This design was run with a modified .lib file in place of the original IHP SG13G2 PDK's. Gate delays, capacitances and power were changed (see the excerpt below), so these are not the results of the original IHP SG13G2. The PDK's .lef, .gds and wire RC files are unchanged.

==> src/rtl/demux1an_fifo.sv <==
// demux1an_fifo: steers one valid/data stream into N_OUT show-ahead FIFOs,
// one per output lane. Each lane drains independently with its own pop bit.
// Words that cannot be queued (full lane or out-of-range select) are dropped
// and flagged on the sticky err_drop output.
module demux1an_fifo #(
  parameter  int DATA_W = 8,
  parameter  int N_OUT  = 4,
  parameter  int DEPTH  = 4,
  localparam int SEL_W  = (N_OUT > 2) ? $clog2(N_OUT) : 1,
  localparam int CNT_W  = $clog2(DEPTH) + 1
) (
  input  logic                    clk,
  input  logic                    reset,
  input  logic                    valid_in,
  input  logic [SEL_W-1:0]        sel,
  input  logic [DATA_W-1:0]       data_in,
  input  logic                    clear_err,
  input  logic [N_OUT-1:0]        pop,
  output logic                    ready_in,
  output logic [N_OUT-1:0]        valid_out,
  output logic [N_OUT*DATA_W-1:0] data_out,
  output logic [N_OUT-1:0]        full,
  output logic [N_OUT-1:0]        almost_full,
  output logic                    err_drop
);

  localparam int PTR_W = $clog2(DEPTH);

  logic [N_OUT-1:0] sel_hit;
  logic             sel_full;
  logic             push;
  logic             drop;

  // Decode sel into a one-hot lane strobe; an out-of-range sel hits nothing,
  // so ready_in falls to 0 without indexing past the end of full.
  always_comb begin
    sel_hit  = '0;
    sel_full = 1'b0;
    for (int k = 0; k < N_OUT; k++) begin
      if (sel == SEL_W'(k)) begin
        sel_hit[k] = 1'b1;
        sel_full   = full[k];
      end
    end
  end

  // ready_in looks only at registered full: a lane that pops this cycle
  // still refuses a new word (no pop-through).
  assign ready_in = (|sel_hit) & ~sel_full;
  assign push     = valid_in & ready_in;
  assign drop     = valid_in & ~ready_in;

  // Sticky drop flag; a drop in the same cycle as clear_err keeps it set.
  always_ff @(posedge clk or posedge reset) begin
    if (reset) begin
      err_drop <= 1'b0;
    end else if (drop) begin
      err_drop <= 1'b1;
    end else if (clear_err) begin
      err_drop <= 1'b0;
    end
  end

  genvar gi;
  generate
    for (gi = 0; gi < N_OUT; gi++) begin : g_lane
      logic [DATA_W-1:0] mem [DEPTH];
      logic [PTR_W-1:0]  wr_ptr_reg;
      logic [PTR_W-1:0]  rd_ptr_reg;
      logic [CNT_W-1:0]  cnt_reg;
      logic              push_k;
      logic              pop_k;

      assign push_k = push & sel_hit[gi];
      assign pop_k  = pop[gi] & valid_out[gi];

      // Storage write; contents need no reset because cnt gates visibility.
      always_ff @(posedge clk) begin
        if (push_k) begin
          mem[wr_ptr_reg] <= data_in;
        end
      end

      // Pointer and occupancy update; push and pop together leave cnt alone.
      always_ff @(posedge clk or posedge reset) begin
        if (reset) begin
          wr_ptr_reg <= '0;
          rd_ptr_reg <= '0;
          cnt_reg    <= '0;
        end else begin
          if (push_k) wr_ptr_reg <= wr_ptr_reg + 1'b1;
          if (pop_k)  rd_ptr_reg <= rd_ptr_reg + 1'b1;
          case ({push_k, pop_k})
            2'b10:   cnt_reg <= cnt_reg + 1'b1;
            2'b01:   cnt_reg <= cnt_reg - 1'b1;
            default: cnt_reg <= cnt_reg;
          endcase
        end
      end

      // Show-ahead: the head word is read asynchronously so it is visible
      // the cycle after it was pushed; an empty lane shows zeros.
      assign valid_out[gi]                   = (cnt_reg != '0);
      assign full[gi]                        = (cnt_reg == CNT_W'(DEPTH));
      assign almost_full[gi]                 = (cnt_reg >= CNT_W'(DEPTH - 1));
      assign data_out[gi*DATA_W +: DATA_W]   = valid_out[gi] ? mem[rd_ptr_reg] : '0;
    end
  endgenerate

endmodule

==> config.mk <==
export PLATFORM = ihp-sg13g2
export DESIGN_NAME = demux1an_fifo
export DESIGN_NICKNAME = d
export VERILOG_FILES = /design/src/rtl/demux1an_fifo.sv
export SDC_FILE = /design/constraint.sdc
export NUM_CORES = 1
export LEC_CHECK = 0
export BUFFER_PORTS_ARGS = -buffer_cell sg13g2_buf_1
export CAP_MARGIN = 15
export CORE_MARGIN = 24
export CORE_UTILIZATION = 45
export DETAILED_ROUTE_END_ITERATION = 6
export HOLD_SLACK_MARGIN = 0.05
export LIB_FILES = /design/modified/sg13g2_stdcell_typ_1p20V_25C.lib
export PLACE_DENSITY = 0.66
export REMOVE_ABC_BUFFERS = 1
export SLEW_MARGIN = 25
export SYNTH_ARGS = -nofsm -noshare
export SYNTH_HDL_FRONTEND = slang
export SYNTH_SLANG_ARGS = --single-unit
==> constraint.sdc <==
create_clock -name clk -period 2 [get_ports clk]
set_input_delay 0.1 -clock clk [delete_from_list [all_inputs] [get_ports clk]]
set_output_delay 0.1 -clock clk [all_outputs]
set_load 0.05 [all_outputs]
==> ihp-sg13g2_excerpts/config.mk <==
# Excerpt of ihp-sg13g2/config.mk
# A value set with ?= is a default, which the design's own settings replace.
export DONT_USE_CELLS += \
sg13g2_lgcp_1 \
sg13g2_sighold \
sg13g2_slgcp_1 \
sg13g2_dfrbp_2
export IO_PLACER_V ?= Metal2
export IO_PLACER_H ?= Metal3
export CORE_MARGIN ?= 17.5
export PLACE_DENSITY ?= 0.65
export MIN_ROUTING_LAYER    ?= Metal2
export MAX_ROUTING_LAYER    ?= Metal5
==> ihp-sg13g2_excerpts/tech.lef <==
# Excerpt of ihp-sg13g2/lef/sg13g2_tech.lef
LAYER Metal1
  TYPE ROUTING ;
  DIRECTION HORIZONTAL ;
  PITCH 0.42 ;
  WIDTH 0.16 ;
END Metal1
LAYER Metal2
  TYPE ROUTING ;
  DIRECTION VERTICAL ;
  PITCH 0.48 ;
  WIDTH 0.20 ;
END Metal2
LAYER Metal3
  TYPE ROUTING ;
  DIRECTION HORIZONTAL ;
  PITCH 0.42 ;
  WIDTH 0.20 ;
END Metal3
LAYER Metal4
  TYPE ROUTING ;
  DIRECTION VERTICAL ;
  PITCH 0.48 ;
  WIDTH 0.20 ;
END Metal4
LAYER Metal5
  TYPE ROUTING ;
  DIRECTION HORIZONTAL ;
  PITCH 0.42 ;
  WIDTH 0.20 ;
END Metal5
# Excerpt of ihp-sg13g2/lef/sg13g2_stdcell.lef
SITE CoreSite
  CLASS CORE ;
  SIZE 0.48 BY 3.78 ;
END CoreSite
==> ihp-sg13g2_excerpts/setRC.tcl <==
# Excerpt of ihp-sg13g2/setRC.tcl
# kohm/um and pF/um, for estimates until the routed wires are extracted.
set_layer_rc -layer Metal2 -resistance 2.53519E-03 -capacitance 1.69121E-04
set_layer_rc -layer Metal3 -resistance 1.54329E-03 -capacitance 1.82832E-04
set_layer_rc -layer Metal4 -resistance 6.31424E-04 -capacitance 1.66454E-04
set_layer_rc -layer Metal5 -resistance 6.84051E-04 -capacitance 8.57431E-05
set_wire_rc -signal -resistance 2.07259E-03 -capacitance 1.73072E-04
set_wire_rc -clock -resistance 2.48603E-03 -capacitance 1.44812E-04
==> ihp-sg13g2_excerpts/modified/cells.lib <==
/* modified .lib: these are not the original PDK's values */
/* Excerpt of the modified library that the flow read. Cells: for some kinds of gate, the type with
   the most total area after synthesis. Some cells of the worst setup path after layout are
   included. Delay tables are given for some arcs of that path, cut to the rows and columns near its
   slews and loads. Of an arc's conditions, only those that set its delay on the path are kept. The
   other tables are samples, cut to their first index points. Other cells, attributes and tables are
   omitted. */
/* /design/modified/sg13g2_stdcell_typ_1p20V_25C.lib (modified) */
library (sg13g2_stdcell_typ_1p20V_25C) {
  delay_model : table_lookup;
  capacitive_load_unit (1,pf);
  leakage_power_unit : "1pW";
  time_unit : "1ns";
  voltage_unit : "1V";
  input_threshold_pct_fall : 50;
  input_threshold_pct_rise : 50;
  nom_voltage : 1.2;
  output_threshold_pct_fall : 50;
  output_threshold_pct_rise : 50;
  slew_lower_threshold_pct_fall : 20;
  slew_lower_threshold_pct_rise : 20;
  slew_upper_threshold_pct_fall : 80;
  slew_upper_threshold_pct_rise : 80;
  power_lut_template (POWER_7x7ds1) {
    variable_1 : input_transition_time;
    variable_2 : total_output_net_capacitance;
  }
  lu_table_template (TIMING_DELAY_7x7ds1) {
    variable_1 : input_net_transition;
    variable_2 : total_output_net_capacitance;
  }
  power_lut_template (passive_POWER_7x1ds1) {
    variable_1 : input_transition_time;
  }
  cell (sg13g2_a21o_1) {
    area : 12.7008;
    cell_leakage_power : 128.22;
    pin (X) {
      direction : "output";
      function : "((A1*A2)+B1)";
      timing () {
        related_pin : "A1";
        timing_sense : positive_unate;
        timing_type : combinational;
        cell_rise (TIMING_DELAY_7x7ds1) {
          index_1 ("0.0186, 0.0966");
          index_2 ("0.001, 0.0234, 0.039");
          values ( \
            "0.140538, 0.26354, 0.340123", \
            "0.202959, 0.326179, 0.402725" \
          );
        }
      }
    }
    pin (A1) {
      direction : "input";
      capacitance : 0.00309804;
    }
    pin (A2) {
      direction : "input";
      capacitance : 0.00320037;
    }
    pin (B1) {
      direction : "input";
      capacitance : 0.00300006;
    }
  }
  cell (sg13g2_and2_1) {
    area : 9.072;
    cell_leakage_power : 57.7962;
    pin (X) {
      direction : "output";
      function : "(A*B)";
      timing () {
        related_pin : "A";
        timing_sense : positive_unate;
        timing_type : combinational;
        cell_rise (TIMING_DELAY_7x7ds1) {
          index_1 ("0.0186, 0.0966, 0.174");
          index_2 ("0.001, 0.0234");
          values ( \
            "0.102098, 0.208026", \
            "0.15167, 0.259097", \
            "0.184201, 0.2929" \
          );
        }
      }
    }
    pin (A) {
      direction : "input";
      capacitance : 0.00241543;
    }
    pin (B) {
      direction : "input";
      capacitance : 0.00240931;
    }
  }
  cell (sg13g2_buf_1) {
    area : 7.2576;
    cell_leakage_power : 52.9522;
    pin (X) {
      direction : "output";
      function : "A";
      timing () {
        related_pin : "A";
        timing_sense : positive_unate;
        timing_type : combinational;
        cell_fall (TIMING_DELAY_7x7ds1) {
          index_1 ("0.0186, 0.0966");
          index_2 ("0.0234, 0.039, 0.0648, 0.108");
          values ( \
            "0.11868, 0.157051, 0.220185, 0.325761", \
            "0.15635, 0.194794, 0.257978, 0.363567" \
          );
        }
      }
    }
    pin (A) {
      direction : "input";
      capacitance : 0.00269343;
    }
  }
  cell (sg13g2_buf_2) {
    area : 9.072;
    pin (X) {
      direction : "output";
      function : "A";
      timing () {
        related_pin : "A";
        timing_sense : positive_unate;
        timing_type : combinational;
        cell_rise (TIMING_DELAY_7x7ds1) {
          index_1 ("0.0966, 0.174");
          index_2 ("0.0468, 0.078");
          values ( \
            "0.181195, 0.229284", \
            "0.209472, 0.257634" \
          );
        }
      }
    }
    pin (A) {
      direction : "input";
      capacitance : 0.00311692;
    }
  }
  cell (sg13g2_dfrbpq_1) {
    area : 48.9888;
    cell_leakage_power : 199.101;
    pin (Q) {
      direction : "output";
      function : "IQ";
      timing () {
        related_pin : "CLK";
        timing_sense : non_unate;
        timing_type : rising_edge;
        cell_rise (TIMING_DELAY_7x7ds1) {
          index_1 ("0.0186, 0.0966");
          index_2 ("0.001, 0.0234");
          values ( \
            "0.239157, 0.338981", \
            "0.296641, 0.397344" \
          );
        }
      }
    }
    pin (CLK) {
      direction : "input";
      capacitance : 0.00290816;
      internal_power () {
        rise_power (passive_POWER_7x1ds1) {
          index_1 ("0.0186, 0.0966, 0.174");
          values ( \
            "0.00618621, 0.00596988, 0.00598466" \
          );
        }
      }
    }
    pin (D) {
      direction : "input";
      capacitance : 0.0014906;
    }
    pin (RESET_B) {
      direction : "input";
      capacitance : 0.00534099;
    }
    ff (IQ,IQN) {
      clear : "RESET_B'";
      clocked_on : "CLK";
      next_state : "D";
    }
  }
  cell (sg13g2_inv_1) {
    area : 5.4432;
    cell_leakage_power : 42.2121;
    pin (Y) {
      direction : "output";
      function : "!(A)";
      timing () {
        related_pin : "A";
        timing_sense : negative_unate;
        timing_type : combinational;
        cell_rise (TIMING_DELAY_7x7ds1) {
          index_1 ("0.0186, 0.0966, 0.174");
          index_2 ("0.001, 0.0234");
          values ( \
            "0.0220042, 0.0908397", \
            "0.0426217, 0.136296", \
            "0.0529215, 0.172302" \
          );
        }
      }
    }
    pin (A) {
      direction : "input";
      capacitance : 0.00255203;
    }
  }
  cell (sg13g2_mux2_1) {
    area : 18.144;
    cell_leakage_power : 140.413;
    pin (X) {
      direction : "output";
      function : "(!S*A0)+(S*A1)";
      internal_power () {
        related_pin : "S";
        rise_power (POWER_7x7ds1) {
          index_1 ("0.0186, 0.0966");
          index_2 ("0.001, 0.0234");
          values ( \
            "0.00816909, 0.00851163", \
            "0.00808689, 0.00841206" \
          );
        }
      }
    }
    pin (A0) {
      direction : "input";
      capacitance : 0.00325324;
    }
    pin (A1) {
      direction : "input";
      capacitance : 0.00337499;
    }
    pin (S) {
      direction : "input";
      capacitance : 0.00590886;
    }
  }
  cell (sg13g2_mux4_1) {
    area : 38.1024;
    pin (X) {
      direction : "output";
      function : "(A0*(!S0*!S1))+(A1*(S0*!S1))+(A2*(!S0*S1))+(A3*(S0*S1))";
      timing () {
        related_pin : "S0";
        timing_sense : negative_unate;
        timing_type : combinational;
        when : "(A2 * !A3 * S1)";
        cell_fall (TIMING_DELAY_7x7ds1) {
          index_1 ("0.0966, 0.174");
          index_2 ("0.001, 0.0234");
          values ( \
            "0.407905, 0.548502", \
            "0.451852, 0.592296" \
          );
        }
      }
    }
    pin (A0) {
      direction : "input";
      capacitance : 0.00325541;
    }
    pin (A1) {
      direction : "input";
      capacitance : 0.0032289;
    }
    pin (A2) {
      direction : "input";
      capacitance : 0.00325383;
    }
    pin (A3) {
      direction : "input";
      capacitance : 0.00332609;
    }
    pin (S0) {
      direction : "input";
      capacitance : 0.00965107;
    }
    pin (S1) {
      direction : "input";
      capacitance : 0.00587112;
    }
  }
  cell (sg13g2_nand3_1) {
    area : 9.072;
    cell_leakage_power : 68.876;
    pin (Y) {
      direction : "output";
      function : "!(A*B*C)";
      timing () {
        related_pin : "A";
        timing_sense : negative_unate;
        timing_type : combinational;
        cell_rise (TIMING_DELAY_7x7ds1) {
          index_1 ("0.0186, 0.0966");
          index_2 ("0.001, 0.0234");
          values ( \
            "0.028949, 0.101008", \
            "0.0557024, 0.149576" \
          );
        }
      }
    }
    pin (A) {
      direction : "input";
      capacitance : 0.0024478;
    }
    pin (B) {
      direction : "input";
      capacitance : 0.00255807;
    }
    pin (C) {
      direction : "input";
      capacitance : 0.00253229;
    }
  }
  cell (sg13g2_nor2b_1) {
    area : 9.072;
    cell_leakage_power : 57.3135;
    pin (Y) {
      direction : "output";
      function : "!(A+!B_N)";
      timing () {
        related_pin : "B_N";
        timing_sense : positive_unate;
        timing_type : combinational;
        cell_fall (TIMING_DELAY_7x7ds1) {
          index_1 ("0.0186, 0.0966");
          index_2 ("0.001, 0.0234");
          values ( \
            "0.0813216, 0.155828", \
            "0.127407, 0.203543" \
          );
        }
      }
      internal_power () {
        related_pin : "B_N";
        rise_power (POWER_7x7ds1) {
          index_1 ("0.0186, 0.0966, 0.174");
          index_2 ("0.001, 0.0234, 0.039");
          values ( \
            "0.00379828, 0.00394388, 0.00393349", \
            "0.00371155, 0.00389792, 0.00397948", \
            "0.00368252, 0.0038537, 0.00385964" \
          );
        }
      }
    }
    pin (A) {
      direction : "input";
      capacitance : 0.00251419;
    }
    pin (B_N) {
      direction : "input";
      capacitance : 0.0019487;
    }
  }
  cell (sg13g2_o21ai_1) {
    area : 9.072;
    cell_leakage_power : 86.1152;
    pin (Y) {
      direction : "output";
      function : "!((A1+A2)*B1)";
      timing () {
        related_pin : "A1";
        timing_sense : negative_unate;
        timing_type : combinational;
        cell_rise (TIMING_DELAY_7x7ds1) {
          index_1 ("0.0186, 0.0966");
          index_2 ("0.001, 0.0234, 0.039");
          values ( \
            "0.0721888, 0.241517, 0.357463", \
            "0.102976, 0.276515, 0.392766" \
          );
        }
      }
    }
    pin (A1) {
      direction : "input";
      capacitance : 0.0032704;
    }
    pin (A2) {
      direction : "input";
      capacitance : 0.00324038;
    }
    pin (B1) {
      direction : "input";
      capacitance : 0.00311334;
    }
  }
  cell (sg13g2_or3_1) {
    area : 12.7008;
    cell_leakage_power : 96.3192;
    pin (X) {
      direction : "output";
      function : "(A+B+C)";
      timing () {
        related_pin : "A";
        timing_sense : positive_unate;
        timing_type : combinational;
        cell_rise (TIMING_DELAY_7x7ds1) {
          index_1 ("0.0186, 0.0966");
          index_2 ("0.001, 0.0234");
          values ( \
            "0.118784, 0.243242", \
            "0.194013, 0.319198" \
          );
        }
      }
    }
    pin (A) {
      direction : "input";
      capacitance : 0.00241263;
    }
    pin (B) {
      direction : "input";
      capacitance : 0.0023507;
    }
    pin (C) {
      direction : "input";
      capacitance : 0.00223486;
    }
  }
  cell (sg13g2_tiehi) {
    area : 7.2576;
    cell_leakage_power : 34.259;
    pin (L_HI) {
      direction : "output";
      function : "1";
    }
  }
  cell (sg13g2_xnor2_1) {
    area : 14.5152;
    cell_leakage_power : 89.5928;
    pin (Y) {
      direction : "output";
      function : "!(A^B)";
      timing () {
        related_pin : "A";
        timing_sense : non_unate;
        timing_type : combinational;
        cell_rise (TIMING_DELAY_7x7ds1) {
          index_1 ("0.0186, 0.0966, 0.174");
          index_2 ("0.001, 0.0234, 0.039");
          values ( \
            "0.0620116, 0.212513, 0.315036", \
            "0.0934091, 0.249185, 0.352122", \
            "0.112914, 0.280858, 0.384685" \
          );
        }
      }
    }
    pin (A) {
      direction : "input";
      capacitance : 0.0047223;
    }
    pin (B) {
      direction : "input";
      capacitance : 0.00427418;
    }
  }
}
Results with the modified .lib:
== The excerpt's cells in the synthesized netlist ==
Instances and area
  dfrbpq_1: number 157, area of all instances 7691.2 sq um
  mux2_1: number 128, area of all instances 2322.4 sq um
  mux4_1: number 33, area of all instances 1257.4 sq um
  nor2b_1: number 35, area of all instances 317.5 sq um
  xnor2_1: number 19, area of all instances 275.8 sq um
  buf_1: number 27, area of all instances 196.0 sq um
  nand3_1: number 15, area of all instances 136.1 sq um
  inv_1: number 22, area of all instances 119.8 sq um
  buf_2: number 13, area of all instances 117.9 sq um
  a21o_1: number 5, area of all instances 63.5 sq um
  o21ai_1: number 6, area of all instances 54.4 sq um
  or3_1: number 3, area of all instances 38.1 sq um
  and2_1: number 3, area of all instances 27.2 sq um
  tiehi: number 1, area of all instances 7.3 sq um
  other types (17): number 89, area of all instances 936.1 sq um
  all cells: number 556, area of all instances 13560.7 sq um

== Slew, load and delay along the final worst setup path ==
Extracted parasitics: loads include the wires, and delays are computed at the effective capacitance, not at the whole load.
Launch
  kind: reg2out
  clock arrival at the launching flip-flop: 0.4386 ns
Arcs
  dfrbpq_1: pins CLK to Q, edge in and out rise to rise, wire delay to the input 0.0000 ns, input transition 0.0281 ns, fanout 3, output load 0.0169 pF, cell delay 0.3169 ns
  buf_2: pins A to X, edge in and out rise to rise, wire delay to the input 0.0002 ns, input transition 0.1171 ns, fanout 5, output load 0.0643 pF, cell delay 0.2151 ns
  mux4_1: pins S0 to X, edge in and out rise to fall, wire delay to the input 0.0007 ns, input transition 0.1513 ns, fanout 1, output load 0.0055 pF, cell delay 0.4674 ns
  nor2b_1: pins B_N to Y, edge in and out fall to fall, wire delay to the input 0.0001 ns, input transition 0.0802 ns, fanout 1, output load 0.0077 pF, cell delay 0.1403 ns
  buf_1: pins A to X, edge in and out fall to fall, wire delay to the input 0.0001 ns, input transition 0.0767 ns, fanout 1, output load 0.0536 pF, cell delay 0.2202 ns
At the end point
  arrival time: 1.8005 ns
  required time: 1.9000 ns
  setup slack: 0.0995 ns

Results with the modified .lib:
==> results.md <==
- Area share of the largest cell type after synthesis: 56.7%
- DRT Pass-1 Iters: 4
- Post-synthesis cell area: 0.0136 mm^2
- Area post-placement: 0.0150 mm^2
- Hold Path Class: in2reg
- DR iter-0 viols: 217
- Row count: 45
- Setup Total Neg Slack: 0 ns
- Setup Viol. Count Final: 0
- TritonCTS buffer count: 49
- Crit path cell chain: buf_2, mux4_1, nor2b_1, buf_1
- Max reg flops: 128
- Pwr/cell area: 645 mW/mm^2
- Post-layout instance area: 0.0167 mm^2
- Syn Inst Count: 556
- Final Hold Viols: 0
- Syn_area_per_cell: 24.4 um^2
- Initial core utilization: 46.0%
- Placed insts: 758
- Die H: 222 um
- Routability cong.: 0.502
- Clock root buffer: buf_8
- First-pass GRT wire length: 36.9 mm
- Worst-path fanout max: 5
- Diodes inserted: 0
- Worst R2R Path Depth: 3
- Final Total Pwr: 0.0108 W
- WL/cell: 29.2 um
- Area of the multi-input gates: 0.00529 mm^2
- DR WL Metal4: 252 um
- Final non-filler cell total: 819
- Detail Placement HPWL: 17.4 mm
- F_max: 526 MHz
- Remaining DRCs: 0
- Port Buf Inserts: 63
- Worst hold stages: 3
- Fin nets: 836
- Failing checks: max-fanout violations
- Clock Pin Slew Worst Setup and Hold Paths: 0.03 ns
- Pins over their slew limit: 0
- Chip Width: 222 um
- Area leader, netlist: dfrbpq_1
- Crit-path slowest cell: mux4_1
- CTS tree: built
- GRT overflow: 0
- Slew of the pin with the lowest slew margin: 0.664 ns
- Max IR drop VDD: 5750 uV
- Final Skew: 0.00601 ns
- Delay-heaviest family, CP: multiplexers
- Data required, critical path: 1.90 ns
- Clock Tree Buf Depth: 3
- Worst path depth: 4
- Total Routing Usage GR: 6.66%
- Area grow syn2layout: 23.1%
- Largest net degree at the start of global routing: 17
- CP Buf/Inv Count: 2
- WHS: 0.0646 ns
- Netlist cell types: 31
- Tmin final: 1.90 ns
- CP peak stage delay: 0.47 ns
- Status: finished, violations left
- H-tree depth: 5
- Max-fanout violation count: 1
- FF+latch area: 0.00770 mm^2
- DIE AREA: 0.0491 mm^2
- Critical path class: reg2out
- CTS sink cnt: 157
- Flops & latches, synth: 157
- # IOs: 64
- Later-pin clock latency in the skew report: 0.44 ns
- WL final: 23.9 mm
- Register area share after synthesis: 56.7%
- RSZ-0062 raised after global routing: no
- Core ar.: 0.0295 mm^2
- Antenna Nets Post-Route: 0
- Via count: 4725
- Fillers: 1511
- Antenna violations before repair: 0
- Vias/cell: 5.77
- Leakage: 517 nW
- Wire length on Metal3: 10.6 mm
- Relative slew slack: 73.5%
- Warnings from Yosys: 1
- Num tapcells: 0
- Tcrit/Tclk final: 95.0%
- Worst Setup Start Kind: register
- Max-cap violations: 0
- Arr. time, crit path: 1.80 ns
- Fraction of layout cells with a size suffix above 1: 11.4%
- Critical Path End Type: primary output
- Synth area leaders: dfrbpq_1 (57%), mux2_1 (17%), mux4_1 (9.3%)
- Wl on Metal2: 13.1 mm
- Vias in the first global route: 5199
-- worst paths after layout --
kind	end	startpoint	slack, ns
worst min register to register	g_lane[2].rd_ptr_reg[0]	g_lane[2].rd_ptr_reg[0]	0.45
min in group asynchronous	g_lane[2].cnt_reg[2]	reset	0.19
worst max-delay path	data_out[18]	g_lane[2].rd_ptr_reg[0]	0.1
max in group asynchronous	g_lane[0].rd_ptr_reg[1]	reset	1.47
worst min-delay path	g_lane[2].rd_ptr_reg[0]	pop[2]	0.06
worst max register to register	g_lane[3].mem[3][3]	g_lane[3].cnt_reg[2]	0.14
-- worst reg2reg max path: stages, from the launching register on --
cell and delay, ns:
dfrbpq_1 0.37, a21oi_2 0.24, nand3_1 0.61, mux2_1 0.44
-- synthesized netlist by cell type (all sizes together) --
cell type / n
dfrbpq: 157
mux2: 128
buf: 51
nor2b: 35
mux4: 33
inv: 22
xnor2: 19
nand3: 15
nor3: 13
nand2: 12
nor2: 12
a21oi: 10
nand2b: 7
nand3b: 7
o21ai: 6
a21o: 5
nor4: 4
a221oi: 3
a22oi: 3
and2: 3
or3: 3
xor2: 3
and3: 1
and4: 1
nand4: 1
or2: 1
tiehi: 1
-- cell families (layout without fill, tap and decap cells) --
group                  count (synthesis)  in the layout  share of synthesized area (%)
other                                  1            128                         0.0535
XOR/XNOR                              22             22                           2.35
flip-flops                           157            157                           56.7
multiplexers                         161            161                           26.4
buffers and inverters                 73            209                           4.38
AO/OA/AOI/OAI                         27             27                           2.22
AND/OR/NAND/NOR                      115            115                           7.88
-- power breakdown --
part           internal [W]  switching [W]  total [W]
combinational       0.00175        0.00224    0.00399
sequential          0.00352       0.000674    0.00419
clock               0.00145        0.00114    0.00259
total               0.00671        0.00406     0.0108
-- cells in the final DEF (no fill, tap or decap), drive strengths merged --
cell type	synthesis	routed
nor2b	35	35
nor4	4	4
inv	22	22
o21ai	6	6
or2	1	1
tiehi	1	128
a21o	5	5
nor3	13	13
nand3	15	15
nand3b	7	7
nor2	12	12
a221oi	3	3
a21oi	10	10
dlygate4sd3	0	8
xnor2	19	19
nand4	1	1
and3	1	1
buf	51	179
mux4	33	33
and4	1	1
and2	3	3
xor2	3	3
or3	3	3
a22oi	3	3
nand2	12	12
mux2	128	128
dfrbpq	157	157
nand2b	7	7
-- routing by layer --
metal / global-route usage (%) / part of all wire, %
Metal5: 0 / 0
Metal4: 0.0812 / 1.1
Metal3: 10.9 / 44
Metal2: 16.2 / 55
-- cell type report --
type,instances,share of cell area [%]
clock buffer,52,9.17
inverter,22,0.717
multi-input combinational,325,31.7
sequential,157,46.1
tie,128,5.56
timing repair buffer,135,6.71
-- stage by stage --
stage | setup WS, ns | util [%]
global placement | 0.0437 | 50.7
detailed placement | 0.0208 | 50.7
global route | 0.0109 | 56.6
CTS | 0.0150 | 56.4
finish | 0.0995 | 56.6
floorplan | -0.471 | -
-- timing repair --
| item | CTS | global route |
|---|---|---|
| setup buffers | 0 | 1 |
| endpoints found under the hold margin | 12 | 0 |
| endpoints found under the setup margin | 25 | 44 |
| gates resized for setup | 7 | 19 |
| hold buffers | 8 | 0 |
| pin swaps | 0 | 0 |
Note: power is estimated with default switching activity, not from simulation.
